--- src/rtl/wptr_full_ctrl.sv ---
// Write-side pointer and flag controller for an asynchronous FIFO: write pointer
// (binary and Gray), read-pointer synchronizer, full/almost-full, occupancy, overflow.
module wptr_full_ctrl #(
  parameter int DATA_WIDTH   = 8,
  parameter int DEPTH        = 8,
  parameter int PTR_WIDTH    = 3,
  parameter int AFULL_THRESH = 6
) (
  input  logic               wclk,
  input  logic               w_rst,
  input  logic               wen,
  input  logic [PTR_WIDTH:0] g_rptr,
  input  logic               ovf_clr,
  output logic [PTR_WIDTH:0] b_wptr,
  output logic [PTR_WIDTH:0] g_wptr,
  output logic               full,
  output logic               almost_full,
  output logic [PTR_WIDTH:0] wlevel,
  output logic               overflow
);

  // The full comparison inverts the top two Gray bits, so at least two address bits are needed.
  if (DATA_WIDTH < 1 || PTR_WIDTH < 2 || DEPTH != (1 << PTR_WIDTH) ||
      AFULL_THRESH < 1 || AFULL_THRESH > DEPTH) begin : g_param_check
    $error("wptr_full_ctrl: inconsistent DEPTH/PTR_WIDTH/AFULL_THRESH/DATA_WIDTH");
  end

  localparam logic [PTR_WIDTH:0] AF_THRESH = AFULL_THRESH[PTR_WIDTH:0];
  localparam logic [PTR_WIDTH:0] PTR_ONE   = {{PTR_WIDTH{1'b0}}, 1'b1};

  logic [PTR_WIDTH:0] rq1_reg;
  logic [PTR_WIDTH:0] rq2_reg;
  logic [PTR_WIDTH:0] b_wptr_reg;
  logic [PTR_WIDTH:0] g_wptr_reg;
  logic               full_reg;
  logic               almost_full_reg;
  logic [PTR_WIDTH:0] wlevel_reg;
  logic               overflow_reg;

  logic               wr_accept;
  logic [PTR_WIDTH:0] b_next;
  logic [PTR_WIDTH:0] g_next;
  logic [PTR_WIDTH:0] rbin;
  logic [PTR_WIDTH:0] rq2_wrapped;
  logic               full_next;
  logic [PTR_WIDTH:0] wlevel_next;
  logic               almost_full_next;
  logic               overflow_next;

  // Two-flop synchronizer: the only consumer of the asynchronous read pointer.
  always_ff @(posedge wclk or posedge w_rst) begin
    if (w_rst) begin
      rq1_reg <= '0;
      rq2_reg <= '0;
    end else begin
      rq1_reg <= g_rptr;
      rq2_reg <= rq1_reg;
    end
  end

  // Gray-to-binary: each binary bit is the XOR of all Gray bits at or above it.
  for (genvar gi = 0; gi <= PTR_WIDTH; gi++) begin : g_rbin
    assign rbin[gi] = ^rq2_reg[PTR_WIDTH:gi];
  end

  assign rq2_wrapped = {~rq2_reg[PTR_WIDTH:PTR_WIDTH-1], rq2_reg[PTR_WIDTH-2:0]};

  always_comb begin
    wr_accept        = wen & ~full_reg;
    b_next           = wr_accept ? (b_wptr_reg + PTR_ONE) : b_wptr_reg;
    g_next           = b_next ^ (b_next >> 1);
    full_next        = (g_next == rq2_wrapped);
    wlevel_next      = b_next - rbin;
    almost_full_next = (wlevel_next >= AF_THRESH);
    overflow_next    = overflow_reg;
    // A fresh overflow takes priority over a coincident clear.
    if (wen && full_reg) begin
      overflow_next = 1'b1;
    end else if (ovf_clr) begin
      overflow_next = 1'b0;
    end
  end

  always_ff @(posedge wclk or posedge w_rst) begin
    if (w_rst) begin
      b_wptr_reg      <= '0;
      g_wptr_reg      <= '0;
      full_reg        <= 1'b0;
      almost_full_reg <= 1'b0;
      wlevel_reg      <= '0;
      overflow_reg    <= 1'b0;
    end else begin
      b_wptr_reg      <= b_next;
      g_wptr_reg      <= g_next;
      full_reg        <= full_next;
      almost_full_reg <= almost_full_next;
      wlevel_reg      <= wlevel_next;
      overflow_reg    <= overflow_next;
    end
  end

  assign b_wptr      = b_wptr_reg;
  assign g_wptr      = g_wptr_reg;
  assign full        = full_reg;
  assign almost_full = almost_full_reg;
  assign wlevel      = wlevel_reg;
  assign overflow    = overflow_reg;

endmodule

--- config.mk ---
export PLATFORM = ihp-sg13g2
export DESIGN_NAME = wptr_full_ctrl
export DESIGN_NICKNAME = d
export VERILOG_FILES = /design/src/rtl/wptr_full_ctrl.sv
export SDC_FILE = /design/constraint.sdc
export NUM_CORES = 1
export LEC_CHECK = 0
export ABC_AREA = 1
export BUFFER_PORTS_ARGS = -buffer_cell sg13g2_buf_2
export CORE_AREA = 20 20 83 86
export DETAILED_ROUTE_END_ITERATION = 10
export DIE_AREA = 0 0 103 106
export PLACE_DENSITY_LB_ADDON = 0.3
export SYNTH_ARGS = -nofsm -noshare
export SYNTH_HDL_FRONTEND = slang
export SYNTH_SLANG_ARGS = --single-unit
--- constraint.sdc ---
create_clock -name wclk -period 1.4 [get_ports wclk]
set_clock_uncertainty 0.15 [all_clocks]
set_input_delay 0.14 -clock wclk [delete_from_list [all_inputs] [get_ports wclk]]
set_output_delay 0.14 -clock wclk [all_outputs]
set_load 0.05 [all_outputs]
## Word level (Yosys, flattened, before mapping)

Index checks and enable logic that the tools add are counted.

- Flip-flop bits (word level): 23
- Bits of input ports: 8
- Word-level logic and storage cells: 24
- Output and inout port bits: 15

- Add/subtract/negate cells: 2
- Reduce and logical (&&, ||, !) cells: 5
- Multiplexer cells: 3
- Equality and inequality tests: 1
- Bitwise gates (word level): 4
- $lt $le $gt $ge: 1

Operators with widths:

| cell | number |
|---|---|
| $add A4 B1 Y4 const B | 1 |
| $eq A4 B4 Y1 | 1 |
| $ge A4 B3 Y1 const B | 1 |
| $mux W4 | 1 |
| $reduce_xor A4 Y1 | 1 |
| $sub A4 B4 Y4 | 1 |
| $xor A4 B3 Y4 | 1 |
| $reduce_xor A3 Y1 | 1 |
| $mux W1 | 2 |
| $not A2 Y2 | 1 |
| $reduce_bool A2 Y1 | 1 |
| $reduce_xor A2 Y1 | 1 |
| $and A1 B1 Y1 | 1 |
| $logic_and A1 B1 Y1 | 1 |
| $not A1 Y1 | 1 |

## Logic depth before layout (Yosys ltp)

Gate-level depths: netlist of run 1.

- Depth after elaboration: 5
- Depth in mapped cells: 12
- Depth with buffers taken out: 12

## Least setup slack after synthesis of run 1

OpenSTA, ideal clock, no wires.

- Path type: register -> register
- From: reg b_wptr_reg[0] (netlist: b_wptr[0])
- To: reg almost_full_reg (netlist: almost_full)
- Stages on the path, launching flop included: 12
- Path slack: 42 ps
- Clock period less this slack: 1,358 ps
- Data arrival time: 1,086 ps
- Data required time: 1,129 ps
- Path buffers: 0
- Cells stage by stage: dfrbpq_1 nand3_1 nor2_2 inv_2 nand2b_1 nand2_2 xnor2_1 inv_1 nand2_2 nand2_1 nand2_1 nand3_1

- Word-level cells in the longest chain between the ends: 4

RTL lines:

| element | RTL line | text |
|---|---|---|
| from (decl) | 33 | `logic [PTR_WIDTH:0] b_wptr_reg;` |
| from (signal assigned) | 93 | `b_wptr_reg <= b_next;` |
| $add A4 B1 Y4 | 70 | `b_next = wr_accept ? (b_wptr_reg + PTR_ONE) : b_wptr_reg;` |
| $mux W4 (*) | 70 |  |
| $sub A4 B4 Y4 (*) | 73 | `wlevel_next = b_next - rbin;` |
| $ge A4 B3 Y1 (*) | 74 | `almost_full_next = (wlevel_next >= AF_THRESH);` |
| net almost_full_next | 47 | `logic almost_full_next;` |
| to (signal assigned) | 96 | `almost_full_reg <= almost_full_next;` |
| to (decl) | 36 | `logic almost_full_reg;` |

Mark *: on every way through the listed nets, which the timed path passes. The rest lies on a longest branch.
A chain may end at the register's enable or synchronous reset.

## Worst setup path in the final report of run 1

- From: reg full_reg (netlist: full)
- To: reg almost_full_reg (netlist: almost_full)

- Word-level cells in the longest chain between the ends: 5

RTL lines:

| element | RTL line | text |
|---|---|---|
| from (decl) | 35 | `logic full_reg;` |
| from (signal assigned) | 95 | `full_reg <= full_next;` |
| $not A1 Y1 | 69 | `wr_accept = wen & ~full_reg;` |
| $and A1 B1 Y1 | 69 |  |
| $mux W4 | 70 |  |
| $sub A4 B4 Y4 | 73 |  |
| $ge A4 B3 Y1 | 74 |  |
| net almost_full_next | 47 |  |

The timed path passes the listed nets, and every way through them passes these cells.

==> load_flow_metrics.sql, run 1 <==
INSERT INTO impl_metrics (metric_group, metric, value, unit) VALUES
('worst_setup_path', 'worst_setup_path_end_kind', 'flop', ''),
('power_and_ir_drop', 'max_rail_drop_vdd', '7740', 'uV'),
('synthesis', 'synth_cells', '87', ''),
('synthesis', 'yosysUniqueCellTypes', '16', ''),
('cts', 'numCtsBuffers', '5', ''),
('sta', 'rsz0062_at_grt', 'yes', ''),
('sta', 'timing.final.hold_violations', '0', ''),
('detailed_routing', 'vias_per_cell', '5.22', ''),
('detailed_routing', 'dr_wl_metal4', '70', 'um'),
('die', 'floorplan.tapcells', '0', ''),
('sta', 'finalHoldWorstSlack', '0.0513', 'ns'),
('synthesis', 'synth_top_flop_cell', 'dfrbpq_1', ''),
('cts', 'tritoncts', 'built', ''),
('worst_setup_path', 'cp_data_required_time', '1.33', 'ns'),
('hold_path', 'hold_start', 'rq1_reg[1]$_DFF_PP0_', ''),
('die', 'placementRows', '16', ''),
('run_status', 'outcome', 'finished clean', ''),
('global_routing', 'grt_pass1_vias', '674', ''),
('die', 'die_width', '103', 'um'),
('detailed_routing', 'route.detailed.wl_per_inst', '20.2', 'um'),
('die', 'initial_core_utilization', '0.447', ''),
('power_and_ir_drop', 'cellPowerDensity', '1150', 'nW/um^2'),
('worst_setup_path', 'worst-r2r-setup-slack', '0.06', 'ns'),
('finish', 'nNetsFinal', '138', ''),
('synthesis', 'synth_area_per_cell', '19.4', 'um^2'),
('finish', 'area_growth', '26.0', '%'),
('sta', 'timing.setup.tns', '0', 'ns'),
('detailed_routing', 'detailedRoute.firstPassIterationCount', '4', ''),
('synthesis', 'dominant_cell_type_by_area_after_synthesis', 'dfrbpq_1', ''),
('place', 'buffer_ports.inserted', '22', ''),
('sta', 'max_clock_freq', '747', 'MHz'),
('worst_setup_path', 'critPathMaxStageDelay', '0.21', 'ns'),
('detailed_routing', 'routed_wl', '2.63', 'mm'),
('synthesis', 'nets_in_the_synthesized_netlist', '95', ''),
('die', 'boundaryPins', '23', ''),
('cts', 'clk_pin_slew_worst_paths', '0.06', 'ns'),
('sta', 'tightestPinTransition', '0.215', 'ns'),
('cts', 'clock_path_buffers', '2', ''),
('synthesis', 'synth_xor_xnor_area_share', '0.112', ''),
('synthesis', 'yosys.cell_count.top_type', 'dfrbpq_1', ''),
('global_routing', 'global_route.overflow_total', '0', ''),
('synthesis', 'cell_types_with_the_highest_counts_after_synthesis', '22 x dfrbpq_1, 14 x nand2_1, 11 x inv_1', ''),
('global_routing', 'track_usage', '0.0370', ''),
('worst_setup_path', 'criticalPathCategory', 'flop to flop', ''),
('finish', 'finish.utilization', '0.563', ''),
('cts', 'cts_sinks', '22', ''),
('synthesis', 'post_synth_and_or_nand_nor_area_fraction', '0.183', ''),
('cts', 'clock_latency', '0.19', 'ns'),
('die', 'dieArea', '10900', 'um^2'),
('worst_setup_path', 'maximum_fanout_encountered_on_the_critical_timing_path', '4', ''),
('place', 'post_dp_hpwl', '2.01', 'mm'),
('synthesis', 'ys_seq_area_frac', '0.639', ''),
('power_and_ir_drop', 'power_leakage', '116', 'nW'),
('detailed_routing', 'metal2Wirelength', '1.52', 'mm'),
('place', 'place.gp.congestion', '0.485', ''),
('sta', 'post-route-min-period', '1.34', 'ns'),
('worst_setup_path', 'r2r-start', 'full$_DFF_PP0_', ''),
('sta', 'drv_fanout', '0', ''),
('global_routing', 'grt_first_pass_wirelength', '4.21', 'mm'),
('sta', 'drv_slew', '0', ''),
('worst_setup_path', 'cpMostUsedCell', 'nand2_2', ''),
('power_and_ir_drop', 'design_power_total', '2.45', 'mW'),
('synthesis', 'netlist_top_cells_area', 'dfrbpq_1 64%, xnor2_1 7.8%, nand2_1 6.0%', ''),
('detailed_routing', 'route.metal3.wl', '1.04', 'mm'),
('worst_setup_path', 'path_cells', 'inv_4 > nand3_1 > buf_1 > nand2_1 > nand2_2 > xnor2_1 > nand2_2 > nand2_2 > nand2_2 > nand3_1 > nand3_1', ''),
('global_routing', 'largest_net_degree_at_the_start_of_global_routing', '9', ''),
('worst_setup_path', 'crit_path_top_delay_cell', 'dfrbpq_2', ''),
('sta', 'slew_headroom', '0.914', ''),
('sta', 'setup_viol_count_final', '0', ''),
('synthesis', 'synth_mux_area_frac', '0', ''),
('run', 'cap_violations', '0', '');
## logic make-up after synthesis
| family | Yosys count |
|---|---|
| xor+xnor | 13 |
| simple gates | 35 |
| buf+inv | 15 |
| flops | 22 |
| compound gates | 2 |
## routing by layer
metal | global-route usage | share of wire | vias up
Metal1 | - | - | 368
Metal4 | 0 | 0.027 | 0
Metal2 | 0.102 | 0.58 | 302
Metal3 | 0.0537 | 0.40 | 9
Metal5 | 0 | 0 | -
## report_power, final
part / internal, mW / switching [mW]
clock: 0.0756 / 0.125
sequential: 1.12 / 0.0482
combinational: 0.376 / 0.707
total: 1.57 / 0.880
## metrics by stage
step	cell area, um^2	setup slack [ns]	std cells
after floorplan	1690	0.0425	87
after global placement	1890	0.0930	110
after detailed placement	1890	0.0601	110
after CTS	2050	0.0333	123
after global routing	2120	-0.0633	130
final	2120	0.0620	130
## final timing paths
check / end / depth (start not counted)
min in group asynchronous: rq2_reg[0]$_DFF_PP0_ / 2
max in group asynchronous: rq1_reg[3]$_DFF_PP0_ / 3
min reg2reg: rq2_reg[1]$_DFF_PP0_ / 0
max reg2reg: almost_full$_DFF_PP0_ / 11
max: almost_full$_DFF_PP0_ / 11
min: rq2_reg[1]$_DFF_PP0_ / 0
## layout by cell type, fill, tap and decap left out
cell | Yosys | layout
inv_1 | 11 | 12
o21ai_1 | 1 | 1
nand2b_1 | 2 | 1
nand3_1 | 9 | 9
xor2_1 | 4 | 4
nand2_2 | 7 | 9
nor4_2 | 0 | 1
buf_2 | 0 | 27
nand2b_2 | 0 | 1
a21oi_1 | 1 | 1
nand2_1 | 14 | 12
dfrbpq_1 | 22 | 21
and2_1 | 1 | 1
inv_2 | 2 | 3
inv_4 | 1 | 1
dfrbpq_2 | 0 | 1
xnor2_1 | 9 | 9
dlygate4sd3_1 | 0 | 6
nor2_2 | 1 | 1
buf_1 | 1 | 9
## area by class of cell
type,count,area [um^2]
Clock buffer,5,45.4
Clock inverter,2,10.9
Fill cell,208,1650
Inverter,14,87.1
Multi-Input combinational cell,50,539
Sequential cell,22,1080
Timing Repair Buffer,37,363
## worst max-delay path, delay by kind of cell (launching register included)
family	cells	cell delay [ns]
XOR/XNOR	1	0.15
flip-flops	1	0.21
AND/OR/NAND/NOR	8	0.58
buffers and inverters	2	0.13
## repair_timing
item,4_1_cts,5_1_grt
hold endpoints to repair,5,0
endpoints found under the setup margin,0,4
gates resized for setup,0,6
setup buffers,0,7
hold buffers,6,0
(Power assumes the default switching activity.)
==> run 2, diff against run 1 <==
--- a/config.mk
+++ b/config.mk
@@ -10,7 +10,8 @@
 export CORE_AREA = 20 20 83 86
 export DETAILED_ROUTE_END_ITERATION = 10
 export DIE_AREA = 0 0 103 106
-export PLACE_DENSITY_LB_ADDON = 0.3
+export PLACE_DENSITY_LB_ADDON = 0.08
 export SYNTH_ARGS = -nofsm -noshare
 export SYNTH_HDL_FRONTEND = slang
 export SYNTH_SLANG_ARGS = --single-unit
+export TNS_END_PERCENT = 5
==> run 2 against run 1 <==
Net effect:
- combinational power about the same
- count of clock-buffer cells in the layout unchanged
- critical path depth increased by 1
- core utilization increased by 0.58 points
- total power decreased by 0.80%
- sequential share of layout area decreased by 0.26 points
- highest routed layer unchanged
==> load_flow_metrics.sql, run 2 (synthesis results as in run 1) <==
INSERT INTO impl_metrics (metric_group, metric, value, unit) VALUES
('run_status', 'outcome', 'finished clean', ''),
('sta', 'max_clock_freq', '767', 'MHz'),
('cts', 'tritoncts', 'built', ''),
('finish', 'layout.cells.most_common', 'buf_2', ''),
('place', 'post_dp_hpwl', '1.92', 'mm'),
('worst_setup_path', 'cp_data_required_time', '1.32', 'ns'),
('cts', 'clk_pin_slew_worst_paths', '0.06', 'ns'),
('place', 'place.gp.congestion', '0.485', ''),
('die', 'floorplan.tapcells', '0', ''),
('cts', 'clock_latency', '0.19', 'ns'),
('cts', 'clock_path_buffers', '2', ''),
('place', 'buffer_ports.inserted', '22', ''),
('sta', 'drv_fanout', '0', ''),
('sta', 'timing.final.hold_violations', '0', ''),
('worst_setup_path', 'timing.critical_path.from_type', 'flop', ''),
('finish', 'ratio_of_cells_with_drive_above_1_in_the_final_layout', '0.361', ''),
('global_routing', 'antenna_found_initial', '0', ''),
('detailed_routing', 'vias_per_cell', '4.82', ''),
('worst_setup_path', 'criticalPathCategory', 'flop to flop', ''),
('worst_setup_path', 'maximum_fanout_encountered_on_the_critical_timing_path', '4', ''),
('detailed_routing', 'routed_wl', '2.50', 'mm'),
('cts', 'h_tree_level_count', '2', ''),
('detailed_routing', 'route.detailed.wl_per_inst', '18.8', 'um'),
('die', 'fp.dieH', '106', 'um'),
('sta', 'drv_slew', '0', ''),
('detailed_routing', 'ant_nets', '0', ''),
('sta', 'post-route-min-period', '1.30', 'ns'),
('die', 'dieArea', '10900', 'um^2'),
('global_routing', 'track_usage', '0.0357', ''),
('power_and_ir_drop', 'cellPowerDensity', '1130', 'nW/um^2'),
('die', 'placementRows', '16', ''),
('global_routing', 'grt_pass1_vias', '664', ''),
('global_routing', 'largest_net_degree_at_the_start_of_global_routing', '9', ''),
('finish', 'layout.cells.non_filler', '133', ''),
('global_routing', 'global_route.overflow_total', '0', ''),
('finish', 'nNetsFinal', '141', ''),
('die', 'boundaryPins', '23', ''),
('detailed_routing', 'drc', '0', ''),
('die', 'die_width', '103', 'um'),
('cts', 'cts-root-buf', 'buf_2', ''),
('worst_setup_path', 'worst_setup_path_end_kind', 'flop', ''),
('cts', 'cts_sinks', '22', ''),
('detailed_routing', 'route.vias.total', '641', ''),
('power_and_ir_drop', 'max_rail_drop_vdd', '5600', 'uV'),
('power_and_ir_drop', 'power_leakage', '114', 'nW'),
('place', 'post-place-cells', '110', ''),
('die', 'core_region_area', '3770', 'um^2'),
('global_routing', 'grt_first_pass_wirelength', '4.08', 'mm'),
('detailed_routing', 'detailedRoute.firstPassIterationCount', '3', ''),
('finish', 'area_growth', '27.3', '%'),
('finish', 'layout.cells.most_common_list', '29 x buf_2, 18 x dfrbpq_1, 13 x inv_1', ''),
('sta', 'slew_headroom', '0.927', ''),
('die', 'initial_core_utilization', '0.447', ''),
('place', 'detailed_place.area', '1900', 'um^2'),
('sta', 'tightestPinTransition', '0.184', 'ns'),
('sta', 'finalCritPeriodShare', '0.932', ''),
('hold_path', 'timing.hold.worst.class', 'flop to flop', ''),
('finish', 'final_cell_area', '2150', 'um^2'),
('worst_setup_path', 'crit_arrival', '1.23', 'ns'),
('cts', 'numCtsBuffers', '5', ''),
('sta', 'setup_viol_count_final', '0', ''),
('run', 'cap_violations', '0', ''),
('sta', 'rsz0062_at_grt', 'yes', ''),
('detailed_routing', 'drt_initial_violations', '52', ''),
('finish', 'n_antenna_cell', '0', '');
## run 2: power by group
group / internal, mW / total (mW) / switching [mW]
logic: 0.375 / 1.06 / 0.682
registers: 1.13 / 1.18 / 0.0520
clock network: 0.0755 / 0.199 / 0.123
total: 1.58 / 2.43 / 0.857
## run 2: path summary, 6_finish.rpt
check                      slack, ns            startpoint  cells past startpoint               endpoint
max                              0.1        full$_DFF_PP0_                     12  almost_full$_DFF_PP0_
min                             0.05  rq1_reg[0]$_DFF_PP0_                      0   rq2_reg[0]$_DFF_PP0_
max reg2reg                      0.1        full$_DFF_PP0_                     12  almost_full$_DFF_PP0_
min reg2reg                     0.05  rq1_reg[0]$_DFF_PP0_                      0   rq2_reg[0]$_DFF_PP0_
max in group asynchronous       0.75                 w_rst                      3    g_wptr[0]$_DFF_PP0_
min in group asynchronous       0.14                 w_rst                      2   rq2_reg[3]$_DFF_PP0_
## run 2: repair_timing
action                     4_1_cts  5_1_grt
setup buffers                    0       10
hold buffers                     6        0
hold endpoints to repair         5        0
resized for setup                0        8
setup endpoints to repair        0        3
## run 2: layout make-up
class	count	area (um^2)
clock inverters	2	10.9
multi-input cells	50	532
fillers	210	1630
repair buffers	40	388
clock buffers	5	45.4
inverters	14	85.3
flip-flops and latches	22	1090
## run 2: routing by layer
metal   vias up  routed length [um]  share of wire  global-route usage
Metal5        -                   0              0                   0
Metal4        0                  51          0.020                   0
Metal3        4                1070           0.43              0.0566
Metal2      261                1380           0.55              0.0915
Metal1      376                   -              -                   -
## run 2: worst max-delay path, cell delays in order, from the launching register on
cell and delay (ns):
dfrbpq_2 0.21, inv_4 0.03, nand3_1 0.10, nor2_2 0.10
inv_2 0.05, nand2_2 0.05, xnor2_1 0.14, nand2_2 0.08
nand2_2 0.04, nand2_2 0.08, nand2_2 0.04, nand2_2 0.05
nand3_1 0.05
## run 2: stage by stage
step,setup TNS [ns],setup slack (ns),utilization,power [mW],hold slack [ns]
6_report,0,0.0958,0.569,2.43,0.0512
3_5_place_dp,0,0.0582,0.502,2.17,0.0342
5_1_grt,-0.0596,-0.0278,0.569,2.57,0.0558
4_1_cts,0,0.0283,0.543,2.38,0.0517
2_1_floorplan,0,0.0425,-,1.92,0.0222
3_3_place_gp,0,0.0701,0.502,2.17,0.0351
